$ cat src/rtl/exe_mem_stage_reg_pkg.sv
// Shared definitions for the EX/MEM stage register and condition evaluation.
// Holds the ARM condition-code encodings and the NZCV bit positions used by
// the stage register, cond_check and the branch unit.
package exe_mem_stage_reg_pkg;

    localparam int unsigned NZCV_W = 4;
    localparam int unsigned COND_W = 4;

    // Bit positions inside the {N,Z,C,V} status vector
    localparam int unsigned N_BIT = 3;
    localparam int unsigned Z_BIT = 2;
    localparam int unsigned C_BIT = 1;
    localparam int unsigned V_BIT = 0;

    // Condition-field encodings; 4'b1111 is reserved and never passes
    localparam logic [COND_W-1:0] COND_EQ = 4'b0000;
    localparam logic [COND_W-1:0] COND_NE = 4'b0001;
    localparam logic [COND_W-1:0] COND_CS = 4'b0010;
    localparam logic [COND_W-1:0] COND_CC = 4'b0011;
    localparam logic [COND_W-1:0] COND_MI = 4'b0100;
    localparam logic [COND_W-1:0] COND_PL = 4'b0101;
    localparam logic [COND_W-1:0] COND_VS = 4'b0110;
    localparam logic [COND_W-1:0] COND_VC = 4'b0111;
    localparam logic [COND_W-1:0] COND_HI = 4'b1000;
    localparam logic [COND_W-1:0] COND_LS = 4'b1001;
    localparam logic [COND_W-1:0] COND_GE = 4'b1010;
    localparam logic [COND_W-1:0] COND_LT = 4'b1011;
    localparam logic [COND_W-1:0] COND_GT = 4'b1100;
    localparam logic [COND_W-1:0] COND_LE = 4'b1101;
    localparam logic [COND_W-1:0] COND_AL = 4'b1110;

endpackage

$ cat src/rtl/exe_mem_stage_reg_cond_check.sv
// cond_check: combinational ARM condition evaluator, shared with the branch unit.
// Ports:
//   cond [3:0] - condition field of the instruction
//   nzcv [3:0] - status flags {N,Z,C,V}
//   pass       - 1 when the condition is satisfied
module cond_check
    import exe_mem_stage_reg_pkg::*;
(
    input  logic [COND_W-1:0] cond,
    input  logic [NZCV_W-1:0] nzcv,
    output logic              pass
);

    logic n, z, c, v;

    assign n = nzcv[N_BIT];
    assign z = nzcv[Z_BIT];
    assign c = nzcv[C_BIT];
    assign v = nzcv[V_BIT];

    // Reserved encoding falls to the default and never passes
    always_comb begin
        pass = 1'b0;
        case (cond)
            COND_EQ: pass = z;
            COND_NE: pass = !z;
            COND_CS: pass = c;
            COND_CC: pass = !c;
            COND_MI: pass = n;
            COND_PL: pass = !n;
            COND_VS: pass = v;
            COND_VC: pass = !v;
            COND_HI: pass = c && !z;
            COND_LS: pass = !c || z;
            COND_GE: pass = (n == v);
            COND_LT: pass = (n != v);
            COND_GT: pass = !z && (n == v);
            COND_LE: pass = z || (n != v);
            COND_AL: pass = 1'b1;
            default: pass = 1'b0;
        endcase
    end

endmodule

$ cat src/rtl/exe_mem_stage_reg.sv
// exe_mem_stage_reg: EX/MEM pipeline register plus the architectural NZCV register.
// Captures ALU result, store data, destination and MEM/WB controls with one
// cycle of latency; updates NZCV on valid S-bit instructions; feeds carry back
// to the ALU and evaluates the ID-stage condition field against the flags.
// Priority per edge: rst > freeze > flush > capture (rst is synchronous).
// Optional macro SR_BYPASS_EN: alu_c_in and cond_pass see the flags being
// written this cycle instead of waiting for the registered copy.
// Ports:
//   clk, rst, freeze, flush           - clock, sync reset, MEM stall, EX kill
//   valid_in, wb_en_in, mem_r_en_in, mem_w_en_in, s_in, dest_in,
//   alu_res_in, val_rm_in, n_in, z_in, c_in_flag, v_in - EX-stage inputs
//   cond_id                           - condition field of the instruction in ID
//   valid_out, wb_en_out, mem_r_en_out, mem_w_en_out, dest_out,
//   alu_res_out, val_rm_out           - registered MEM-stage outputs
//   status_out                        - NZCV {N,Z,C,V}
//   alu_c_in, cond_pass               - combinational from the flags
module exe_mem_stage_reg
    import exe_mem_stage_reg_pkg::*;
#(
    parameter int unsigned DATA_W     = 32,
    parameter int unsigned REG_ADDR_W = 4
) (
    input  logic                  clk,
    input  logic                  rst,
    input  logic                  freeze,
    input  logic                  flush,
    input  logic                  valid_in,
    input  logic                  wb_en_in,
    input  logic                  mem_r_en_in,
    input  logic                  mem_w_en_in,
    input  logic                  s_in,
    input  logic [REG_ADDR_W-1:0] dest_in,
    input  logic [DATA_W-1:0]     alu_res_in,
    input  logic [DATA_W-1:0]     val_rm_in,
    input  logic                  n_in,
    input  logic                  z_in,
    input  logic                  c_in_flag,
    input  logic                  v_in,
    input  logic [COND_W-1:0]     cond_id,
    output logic                  valid_out,
    output logic                  wb_en_out,
    output logic                  mem_r_en_out,
    output logic                  mem_w_en_out,
    output logic [REG_ADDR_W-1:0] dest_out,
    output logic [DATA_W-1:0]     alu_res_out,
    output logic [DATA_W-1:0]     val_rm_out,
    output logic [NZCV_W-1:0]     status_out,
    output logic                  alu_c_in,
    output logic                  cond_pass
);

    logic                  valid_q,    valid_d;
    logic                  wb_en_q,    wb_en_d;
    logic                  mem_r_en_q, mem_r_en_d;
    logic                  mem_w_en_q, mem_w_en_d;
    logic [REG_ADDR_W-1:0] dest_q,     dest_d;
    logic [DATA_W-1:0]     alu_res_q,  alu_res_d;
    logic [DATA_W-1:0]     val_rm_q,   val_rm_d;
    logic [NZCV_W-1:0]     nzcv_q,     nzcv_d;

    logic [NZCV_W-1:0]     flags_in;
    logic                  nzcv_wr;
    logic [NZCV_W-1:0]     nzcv_eff;

    assign flags_in = {n_in, z_in, c_in_flag, v_in};
    assign nzcv_wr  = valid_in && s_in && !freeze && !flush;

    // Next-state: hold by default; flush clears; capture gates controls with valid_in
    always_comb begin
        valid_d    = valid_q;
        wb_en_d    = wb_en_q;
        mem_r_en_d = mem_r_en_q;
        mem_w_en_d = mem_w_en_q;
        dest_d     = dest_q;
        alu_res_d  = alu_res_q;
        val_rm_d   = val_rm_q;
        nzcv_d     = nzcv_q;
        if (!freeze) begin
            if (flush) begin
                valid_d    = 1'b0;
                wb_en_d    = 1'b0;
                mem_r_en_d = 1'b0;
                mem_w_en_d = 1'b0;
                dest_d     = '0;
                alu_res_d  = '0;
                val_rm_d   = '0;
            end else begin
                valid_d    = valid_in;
                wb_en_d    = wb_en_in    && valid_in;
                mem_r_en_d = mem_r_en_in && valid_in;
                mem_w_en_d = mem_w_en_in && valid_in;
                dest_d     = dest_in;
                alu_res_d  = alu_res_in;
                val_rm_d   = val_rm_in;
            end
        end
        if (nzcv_wr) begin
            nzcv_d = flags_in;
        end
    end

    // State registers with synchronous reset
    always_ff @(posedge clk) begin
        if (rst) begin
            valid_q    <= 1'b0;
            wb_en_q    <= 1'b0;
            mem_r_en_q <= 1'b0;
            mem_w_en_q <= 1'b0;
            dest_q     <= '0;
            alu_res_q  <= '0;
            val_rm_q   <= '0;
            nzcv_q     <= '0;
        end else begin
            valid_q    <= valid_d;
            wb_en_q    <= wb_en_d;
            mem_r_en_q <= mem_r_en_d;
            mem_w_en_q <= mem_w_en_d;
            dest_q     <= dest_d;
            alu_res_q  <= alu_res_d;
            val_rm_q   <= val_rm_d;
            nzcv_q     <= nzcv_d;
        end
    end

`ifdef SR_BYPASS_EN
    // Forward in-flight flags so a conditional right behind an S op need not stall
    assign nzcv_eff = nzcv_wr ? flags_in : nzcv_q;
`else
    assign nzcv_eff = nzcv_q;
`endif

    cond_check u_cond_check (
        .cond (cond_id),
        .nzcv (nzcv_eff),
        .pass (cond_pass)
    );

    assign alu_c_in     = nzcv_eff[C_BIT];
    assign valid_out    = valid_q;
    assign wb_en_out    = wb_en_q;
    assign mem_r_en_out = mem_r_en_q;
    assign mem_w_en_out = mem_w_en_q;
    assign dest_out     = dest_q;
    assign alu_res_out  = alu_res_q;
    assign val_rm_out   = val_rm_q;
    assign status_out   = nzcv_q;

endmodule

$ cat config.mk
export PLATFORM = asap7
export DESIGN_NAME = exe_mem_stage_reg
export DESIGN_NICKNAME = d
export VERILOG_FILES = /design/src/rtl/exe_mem_stage_reg_pkg.sv /design/src/rtl/exe_mem_stage_reg_cond_check.sv /design/src/rtl/exe_mem_stage_reg.sv
export SDC_FILE = /design/constraint.sdc
export NUM_CORES = 1
export LEC_CHECK = 0
export BUFFER_PORTS_ARGS = -buffer_cell BUFx2_ASAP7_75t_R
export CAP_MARGIN = 20
export CORE_ASPECT_RATIO = 0.75
export CORE_UTILIZATION = 49
export CORNER = TC
export DETAILED_ROUTE_END_ITERATION = 12
export GPL_TIMING_DRIVEN = 0
export HOLD_SLACK_MARGIN = 5.0
export PLACE_DENSITY = 0.82
export RECOVER_POWER = 25
export SETUP_SLACK_MARGIN = 20.0
export SYNTH_ARGS = -nofsm -noshare
export SYNTH_HDL_FRONTEND = slang
export SYNTH_SLANG_ARGS = --single-unit
$ cat constraint.sdc
# times in ps, capacitances in fF
create_clock -name clk -period 490 [get_ports clk]
set_clock_uncertainty 20 [all_clocks]
set_input_delay 73.5 -clock clk [delete_from_list [all_inputs] [get_ports clk]]
set_output_delay 73.5 -clock clk [all_outputs]
set_load 1 [all_outputs]
==> metrics.cfg, run 1 <==
[run_status]
status = completed

[global_routing]
grt_first_pass_wirelength_mm = 1.648
grt_pass1_vias = 3503
grt_max_degree = 14
gr-total-overflow = 0
grt_usage = 0.09401

[routing]
ant_nets = 0
m4_length_um = 95
top_layer = M5
wl_m3_um = 436
dr.first_iter.drc_count = 54
drtPass1Iterations = 4
vias = 3528
avgViaCountPerCell = 6.000
drt-total-wl_mm = 1.030
wl_m2_um = 394
drc_errors = 0
drt-wirelength-per-cell_um = 1.752

[setup_path]
setup.worst_path.end_class = primary output
crit_required_ps = 397
r2r_start = status_out[0]
crit_start = status_out[0]
r2r_slack_ps = 340
path_cells = XNOR2x1 -> OA21x2 -> OR3x1 -> AO21x1 -> XOR2x1 -> BUFx2
cp_top_family = flip-flops
slowest_stage = DFFHQNx1
timing.rr.end = status_out[0]
path_class = reg2out
cp.arrival_ps = 290
worst-path-buf-inv = 1
r2r_cells = 2
crit_fanout = 4
crit_cells = 6
slowest_delay_ps = 72
cp-start-kind = flip-flop

[pwr]
fin_total_pwr_uw = 373.7
power.internal_uw = 281.4
combPwrFrac = 0.143
leakagePower_nw = 55.56
netSwitchingFraction = 0.2468
power_switching_uw = 92.21
seqPwrFrac = 0.517
irDropWorstVdd_mv = 2.945
p_per_area_nw_per_um2 = 6105
p_clk_frac = 0.340

[logic_synthesis]
avgSynthCellArea_sq_um = 0.1311
syn_inst = 349
synth_top_area_frac = 0.4844
synth_warnings = 1
ys.flop_type = DFFHQNx1
yosys.cell_types.count = 18
synthTopCellsByArea = DFFHQNx1 48%, AO22x1 20%, AND2x2 14%, INVx1 7.6%, BUFx2 3.8%
async_reset_ff_frac = 0
synth_largest_area_cell = DFFHQNx1
yosysMostFrequentCell = INVx1
syn-cell-area_sq_um = 45.75
ys_top_cells_by_count = 79 x INVx1, 76 x DFFHQNx1, 71 x AND2x2, 68 x AO22x1, 24 x BUFx2
synth-seq-cells = 76
syn-num-nets = 434
synth-seq-area-share = 0.4844

[timing]
finalCritPeriodShare = 0.7831
tightest_slew_ps = 80.15
tns_ps = 0
setup_viol = 0
slew_violations = 0
hold_viol = 0
period_needed_ps = 383.7
rsz0062_at_grt = no
max_freq_mhz = 2606
relSlewSlack = 0.7495

[clocking]
clk_latency_ps = 62
clock_sinks = 76
root_buffer = BUFx4
htree_num_levels = 3
clk_path_buf_depth = 2
post_cts_resized = 0
tritoncts = built
clkTransAtPathRegs_ps = 25
numCtsBuffers = 9

[final_layout]
drive_above_1_share = 0.5379
diodes = 0
areaGrowthSynthToFinish_pct = 33.78
n_fill_cell = 465
multi_input_area_sq_um = 18.27
final-seq-area_sq_um = 22.16
layout.nets = 608

[die]
die_h_um = 10.37
core_area_sq_um = 90.10
num_rows = 30
die-area_sq_um = 136.4
ios = 163
die_w_um = 13.16
initial_core_util = 0.5078

[placement]
dp_hpwl_um = 811.2
routabilityCongestion = 0.5471
port_buffers = 162

[min_path]
min_path_type = in2reg
hold_path.startpoint = rst
holdPathStages = 3
hold_end = dest_out[0]

[flow_run]
drv_cap = 0

==> per-stage QoR <==
step	util	worst slack, ps	std cells	hold slack (ps)	instance area [sq um]
2_1_floorplan	-	200.6	349	47.22	45.75
3_3_place_gp	0.6583	159.3	571	47.53	59.31
3_5_place_dp	0.6583	159.0	571	48.59	59.31
4_1_cts	0.6793	103.3	588	13.84	61.21
5_1_grt	0.6793	96.72	588	13.78	61.21
6_report	0.6793	106.3	588	14.84	61.21
==> flip-flops by register name, indices dropped and copies added (netlist names) <==
register and count:
dest_out 4, mem_w_en_out 1, valid_out 1, mem_r_en_out 1, wb_en_out 1, val_rm_out 32, status_out 4, alu_res_out 32
==> metal layers <==
| metal | vias up | global-route usage |
|---|---|---|
| M2 | 1699 | 0.2001 |
| M6 | 0 | 0 |
| M7 | - | 0 |
| M3 | 255 | 0.1680 |
| M1 | 1459 | - |
| M5 | 0 | 0.05755 |
| M4 | 115 | 0.04083 |
==> cell type report <==
cell class              count  area share
repair buffers            163      0.1941
clock inverters             5    0.006432
well taps                  60     0.02859
inverters                  81     0.05836
plain buffers              24     0.02859
clock buffers              11     0.02334
flip-flops and latches     76      0.3621
multi-input cells         168      0.2985
==> layout by cell type (no fill, tap or decap), types with 2 or more instances in the layout <==
cell type / Yosys / final
AND2x2: 71 / 71
AND4x1: 2 / 2
AO22x1: 68 / 68
AO32x1: 3 / 3
BUFx2: 24 / 188
BUFx4: 0 / 9
DFFHQNx1: 76 / 76
INVx1: 79 / 79
INVx2: 2 / 2
INVx3: 0 / 4
NAND2x1: 8 / 8
OA211x2: 6 / 6
OA21x2: 2 / 2
OR3x1: 2 / 2
==> power by group through the flow <==
stage / Combinational (mW) / Clock, mW / Sequential [mW]
finish: 0.0536 / 0.127 / 0.193
global route: 0.0568 / 0.134 / 0.193
CTS: 0.0539 / 0.128 / 0.193
detailed placement: 0.0535 / 0 / 0.201
global placement: 0.0530 / 0 / 0.201
floorplan: 0.0301 / 0 / 0.201
==> worst max-delay path by stage <==
stage,end,slack (ps)
2_1_floorplan,cond_pass,201
3_3_place_gp,cond_pass,159
3_5_place_dp,cond_pass,159
4_1_cts,cond_pass,103
5_1_grt,cond_pass,97
6_report,cond_pass,106
==> timing repair <==
item / 4_1_cts / 5_1_grt
hold endpoints to repair: 1 / 0
setup endpoints to repair: 0 / 0
hold buffers: 1 / 0
setup buffers: 0 / 0
==> cells by family (layout without fill, tap and decap cells) <==
| group | count (synthesis) | in the layout | synth area share |
|---|---|---|---|
| buffers and inverters | 105 | 284 | 0.1163 |
| AND/OR/NAND/NOR | 85 | 85 | 0.1648 |
| AO/OA/AOI/OAI | 81 | 81 | 0.2269 |
| flip-flops | 76 | 76 | 0.4844 |
| XOR/XNOR | 2 | 2 | 0.007648 |
==> worst reg2reg max path, delay by kind of cell, from the launching register on <==
family	cells	stage delay (ps)
DFF	1	72
AOI/OAI and AO/OA	1	28
and+or+nand+nor	1	22
Note: power is estimated with default switching activity, not from simulation.
==> run 2: changes to the inputs <==
--- a/config.mk
+++ b/config.mk
@@ -5,15 +5,16 @@
 export SDC_FILE = /design/constraint.sdc
 export NUM_CORES = 1
 export LEC_CHECK = 0
+export ABC_AREA = 1
 export BUFFER_PORTS_ARGS = -buffer_cell BUFx2_ASAP7_75t_R
 export CAP_MARGIN = 20
 export CORE_ASPECT_RATIO = 0.75
-export CORE_UTILIZATION = 49
+export CORE_UTILIZATION = 44
 export CORNER = TC
 export DETAILED_ROUTE_END_ITERATION = 12
 export GPL_TIMING_DRIVEN = 0
 export HOLD_SLACK_MARGIN = 5.0
-export PLACE_DENSITY = 0.82
+export PLACE_DENSITY = 0.77
 export RECOVER_POWER = 25
 export SETUP_SLACK_MARGIN = 20.0
 export SYNTH_ARGS = -nofsm -noshare
==> constraint.sdc (replaced) <==
# times in ps, capacitances in fF
create_clock -name clk -period 335 [get_ports clk]
set_clock_uncertainty 20 [all_clocks]
set_input_delay 50.25 -clock clk [delete_from_list [all_inputs] [get_ports clk]]
set_output_delay 50.25 -clock clk [all_outputs]
set_load 1 [all_outputs]
==> run 2 against run 1 <==
- critical path depth up 1
- clock power increased by 78%
- setup slack worse by 100 ps
==> metrics.cfg, run 2 <==
[global_routing]
gr-usage-m4 = 0.05380
grt_pass1_vias = 4210
busiest_layer = M2
grt_max_degree = 15
grt_first_pass_wirelength_mm = 1.932
grtUsagem3 = 0.1824
grt_use_m2 = 0.2051
grt_usage = 0.09790
gr-total-overflow = 0

[final_layout]
layout.nets = 707
layout_commonest_cell = BUFx2
diodes = 0
fin_util = 0.6522
n_fill_cell = 530
design_area_sq_um = 69.66
areaGrowthSynthToFinish_pct = 45.05
drive_above_1_share = 0.5710
final_cell_mix = 256 x BUFx2, 86 x INVx1, 76 x DFFHQNx1

[die]
die-area_sq_um = 155.4
initial_core_util = 0.4496
ios = 163
die_w_um = 14.06
core_area_sq_um = 106.8
die_h_um = 11.05
num_rows = 33

[setup_path]
timing.rr.end = status_out[1]
r2r_start = status_out[1]
r2r_cells = 3
cp.arrival_ps = 259
cp-start-kind = flip-flop
crit_required_ps = 265
crit_start = status_out[0]
r2r_slack_ps = 173
setup.worst_path.end_class = primary output
path_class = reg2out
crit_fanout = 3

[clocking]
clock_sinks = 76
htree_num_levels = 3
root_buffer = BUFx4
tritoncts = built
numCtsBuffers = 9
clkTransAtPathRegs_ps = 25
clk_latency_ps = 63
clk_path_buf_depth = 2

[min_path]
hold_end = valid_out
holdPathStages = 3
hold_path.startpoint = valid_in
min_path_type = in2reg

[pwr]
leakagePower_nw = 63.81
irDropWorstVdd_mv = 3.747
fin_total_pwr_uw = 606.8
p_per_area_nw_per_um2 = 8711

[logic_synthesis]
yosysMostFrequentCell = INVx1
synth_warnings = 1
async_reset_ff_frac = 0
synth_top_area_frac = 0.4614
synthTopCellsByArea = DFFHQNx1 46%, AO22x1 19%, AND2x2 13%, INVx1 7.9%, BUFx2 3.5%
synth-seq-area-share = 0.4614
synth_largest_area_cell = DFFHQNx1
syn_inst = 375
syn-cell-area_sq_um = 48.03
ys.flop_type = DFFHQNx1
ys_top_cells_by_count = 87 x INVx1, 76 x DFFHQNx1, 74 x AND2x2, 68 x AO22x1, 23 x BUFx2
avgSynthCellArea_sq_um = 0.1281
syn-num-nets = 460
synth-seq-cells = 76
yosys.cell_types.count = 19

[timing]
hold_viol = 0
rsz0062_at_grt = yes
max_freq_mhz = 3040
finalCritPeriodShare = 0.9819
period_needed_ps = 328.9
relSlewSlack = 0.7781
tightest_slew_ps = 71.01
slew_violations = 0
fin_ws_ps = 6.068
setup_viol = 0

[routing]
wl_m2_um = 467
dr.first_iter.drc_count = 36
drtPass1Iterations = 3
avgViaCountPerCell = 5.892
drt-total-wl_mm = 1.218
wl_m3_um = 522
vias = 4083
drt-wirelength-per-cell_um = 1.758
ant_nets = 0
drc_errors = 0
m4_length_um = 148

[placement]
routabilityCongestion = 0.5625
dp_slack_ps = 44.66
dp_hpwl_um = 865.9
port_buffers = 161
placed_area_sq_um = 61.69

[run_status]
status = completed

[flow_run]
drv_cap = 0

## run 2: final cells by class
class	count	area, sq um	area share
multi-input combinational	187	20.09	0.2884
inverter	87	3.820	0.05483
buffer	25	1.895	0.02721
clock buffer	12	1.910	0.02742
timing repair buffer	236	17.26	0.2478
clock inverter	4	0.5978	0.008581
sequential	76	22.16	0.3181
tap	66	1.925	0.02763
## run 2: routing by layer
| layer | part of all wire | vias to the layer above |
|---|---|---|
| M2 | 0.38 | 2015 |
| M7 | 0 | - |
| M6 | 0 | 0 |
| M3 | 0.43 | 287 |
| M1 | - | 1681 |
| M5 | 0.065 | 2 |
| M4 | 0.12 | 98 |
## run 2: logic make-up (layout without fill, tap and decap cells)
family / after synthesis / count (layout) / synth area share
flops: 76 / 76 / 0.4614
simple gates: 101 / 101 / 0.1897
compound gates: 85 / 85 / 0.2253
buf+inv: 112 / 364 / 0.1202
xor+xnor: 1 / 1 / 0.003339
## run 2: where the power goes
group	switching, mW	total (mW)	internal [mW]
logic	0.0419	0.0986	0.0567
clock network	0.106	0.226	0.120
registers	0.00313	0.282	0.279
## run 2: how the worst max path moves through the flow
| stage | end | slack [ps] | cells past startpoint |
|---|---|---|---|
| finish | cond_pass | 6 | 7 |
| global route | cond_pass | -3 | 7 |
| CTS | cond_pass | 4 | 7 |
| detailed placement | cond_pass | 45 | 8 |
| global placement | cond_pass | 48 | 8 |
| floorplan | cond_pass | 97 | 6 |
## run 2: worst max-delay path, stage by stage (launching register included)
cell	delay (ps)
DFFHQNx1	63
XOR2x2	40
NAND2x2	18
INVx2	9
OAI21x1	14
NOR3x1	16
NAND2x1	16
BUFx3	18
## run 2: repair_timing
| action | CTS | global route |
|---|---|---|
| hold endpoints to repair | 68 | 3 |
| resized for setup | 0 | 3 |
| endpoints found under the setup margin | 1 | 1 |
| pin swaps | 0 | 4 |
| setup buffers | 1 | 2 |
| hold buffers | 68 | 4 |
## run 2: per-stage QoR
| step | setup TNS (ps) | cells | hold slack (ps) |
|---|---|---|---|
| 2_1_floorplan | 0 | 375 | 53.89 |
| 3_3_place_gp | 0 | 602 | 60.08 |
| 3_5_place_dp | 0 | 602 | 60.37 |
| 4_1_cts | 0 | 687 | 5.113 |
| 5_1_grt | -3.154 | 693 | 7.525 |
| 6_report | 0 | 693 | 10.86 |
==> run 3: changes to the inputs <==
--- a/config.mk
+++ b/config.mk
@@ -6,9 +6,11 @@
 export NUM_CORES = 1
 export LEC_CHECK = 0
 export ABC_AREA = 1
+export ABC_CLOCK_PERIOD_IN_PS = 270
 export BUFFER_PORTS_ARGS = -buffer_cell BUFx2_ASAP7_75t_R
 export CAP_MARGIN = 20
 export CORE_ASPECT_RATIO = 0.75
+export CORE_MARGIN = 2.5
 export CORE_UTILIZATION = 44
 export CORNER = TC
 export DETAILED_ROUTE_END_ITERATION = 12
==> constraint.sdc (replaced) <==
# times in ps, capacitances in fF
create_clock -name clk -period 270 [get_ports clk]
set_clock_uncertainty 20 [all_clocks]
set_input_delay 40.5 -clock clk [delete_from_list [all_inputs] [get_ports clk]]
set_output_delay 40.5 -clock clk [all_outputs]
set_load 1 [all_outputs]
==> run 3 against run 2 <==
- the run now ends with negative setup slack unresolved
- worst hold slack worse by 2.4 ps
- non-clock buffer count is 3 higher
- clock-buffer cell count is 1 lower
- die area is 54% higher
- sequential power is 24% higher
- via count is 0.88% lower
- sequential cell count stayed put
- setup slack worse by 46 ps
- first-iteration DRC count is 140% higher
- core utilization is 1.2 points higher
- largest power group unchanged
==> metrics.cfg, run 3 (synthesis gave the netlist of run 2 again) <==
[die]
num_rows = 32
die_w_um = 17.06
initial_core_util = 0.4637
die_h_um = 14.05
ios = 163
die-area_sq_um = 239.7
core_area_sq_um = 103.6

[final_layout]
diodes = 0
layout.nets = 710
design_area_sq_um = 68.85
fin_util = 0.6647
areaGrowthSynthToFinish_pct = 43.35
final_cell_mix = 257 x BUFx2, 85 x INVx1, 76 x DFFHQNx1
layout_commonest_cell = BUFx2
drive_above_1_share = 0.5726

[routing]
drt-wirelength-per-cell_um = 2.038
dr.first_iter.drc_count = 85
vias = 4047
avgViaCountPerCell = 5.857
drc_errors = 0
m4_length_um = 247
drt-total-wl_mm = 1.408
wl_m3_um = 582
wl_m2_um = 457
drtPass1Iterations = 4
ant_nets = 0

[pwr]
irDropWorstVdd_mv = 2.983
p_per_area_nw_per_um2 = 9607
leakagePower_nw = 63.21
seqPwrFrac = 0.530
power_switching_uw = 161.4
power.internal_uw = 500.0
fin_total_pwr_uw = 661.4
p_clk_frac = 0.283
combPwrFrac = 0.187
netSwitchingFraction = 0.2440

[placement]
port_buffers = 161
routabilityCongestion = 0.5556
dp_hpwl_mm = 1.102
placed_area_sq_um = 61.63

[global_routing]
grt_usage = 0.07072
grt_max_degree = 12
grt_pass1_vias = 4032
grt_first_pass_wirelength_mm = 2.105
gr-total-overflow = 0

[timing]
max_freq_mhz = 3226
relSlewSlack = 0.7886
tns_ps = -39.98
rsz0062_at_grt = yes
setup_viol = 1
tightest_slew_ps = 67.66
fin_ws_ps = -39.98
period_needed_ps = 310.0
slew_violations = 0
finalCritPeriodShare = 1.148
hold_viol = 0

[clocking]
root_buffer = BUFx4
clkTransAtPathRegs_ps = 22
clock_sinks = 76
numCtsBuffers = 9
htree_num_levels = 3
clk_path_buf_depth = 2
clk_latency_ps = 60
tritoncts = built

[min_path]
holdPathStages = 4
hold_path.startpoint = c_in_flag
min_path_type = in2reg
hold_end = status_out[1]

[run_status]
violations = negative setup slack
status = finished with violations

[setup_path]
worst-path-buf-inv = 1
path_cells = XOR2x2 -> AND2x2 -> NOR2x1 -> NOR3x1 -> NAND2x1 -> BUFx3
timing.rr.end = status_out[1]
cp-start-kind = flip-flop
cp.arrival_ps = 249
path_class = reg2out
cp_top_family = simple AND/OR/NAND/NOR gates
r2r_start = status_out[1]
setup.worst_path.end_class = primary output
r2r_slack_ps = 115
slowest_stage = DFFHQNx1
r2r_cells = 3
slowest_delay_ps = 61
crit_required_ps = 210
crit_fanout = 3

[flow_run]
drv_cap = 0

-- run 3: how the worst max path moves through the flow --
stage	start	endpoint	slack, ps	depth (start not counted)
6_report	status_out[0]	cond_pass	-40	6
5_1_grt	status_out[0]	cond_pass	-53	7
4_1_cts	status_out[0]	cond_pass	-45	7
3_5_place_dp	cond_id[1]	cond_pass	0.5	8
3_3_place_gp	cond_id[1]	cond_pass	2	8
2_1_floorplan	status_out[3]	cond_pass	41	6
-- run 3: metrics by stage --
stage / setup WS, ps / hold slack (ps) / cells
after floorplan: 41.32 / 44.14 / 375
after global placement: 2.030 / 60.07 / 600
after detailed placement: 0.5212 / 59.95 / 600
after CTS: -44.57 / 6.894 / 691
after global routing: -53.35 / 5.866 / 691
final: -39.98 / 8.450 / 691
-- run 3: power groups by stage --
stage / clock [mW] / sequential (mW) / combinational, mW
floorplan: 0 / 0.364 / 0.0601
global placement: 0 / 0.364 / 0.103
detailed placement: 0 / 0.364 / 0.104
CTS: 0.191 / 0.350 / 0.124
global route: 0.198 / 0.351 / 0.131
finish: 0.187 / 0.350 / 0.124
-- run 3: worst register-to-register path, stage delays in order, from the launching register on --
cell      delay [ps]
DFFHQNx1          59
BUFx3             29
INVx3             11
OA211x2           27
-- run 3: repair_timing --
item | CTS | global route
setup buffers | 3 | 0
endpoints found under the setup margin | 2 | 3
gates cloned | 0 | 0
hold buffers | 75 | 0
gates resized for setup | 7 | 3
hold endpoints to repair | 72 | 0
pin swaps | 0 | 3
-- run 3: metal layers --
layer,global-route usage,vias to the layer above,share of wire
M5,0.03464,0,0.085
M6,0,0,0
M2,0.1244,1984,0.32
M4,0.06347,104,0.18
M7,0,-,0
M1,-,1684,-
M3,0.1285,275,0.41
-- run 3: final cells by class --
type | instances | area [sq um]
Fill cell | 546 | 34.73
Sequential cell | 76 | 22.16
Multi-Input combinational cell | 187 | 20.09
Timing Repair Buffer | 239 | 17.57
Inverter | 87 | 3.849
Buffer | 25 | 1.968
Tap cell | 64 | 1.866
Clock buffer | 11 | 1.196
Clock inverter | 2 | 0.1458
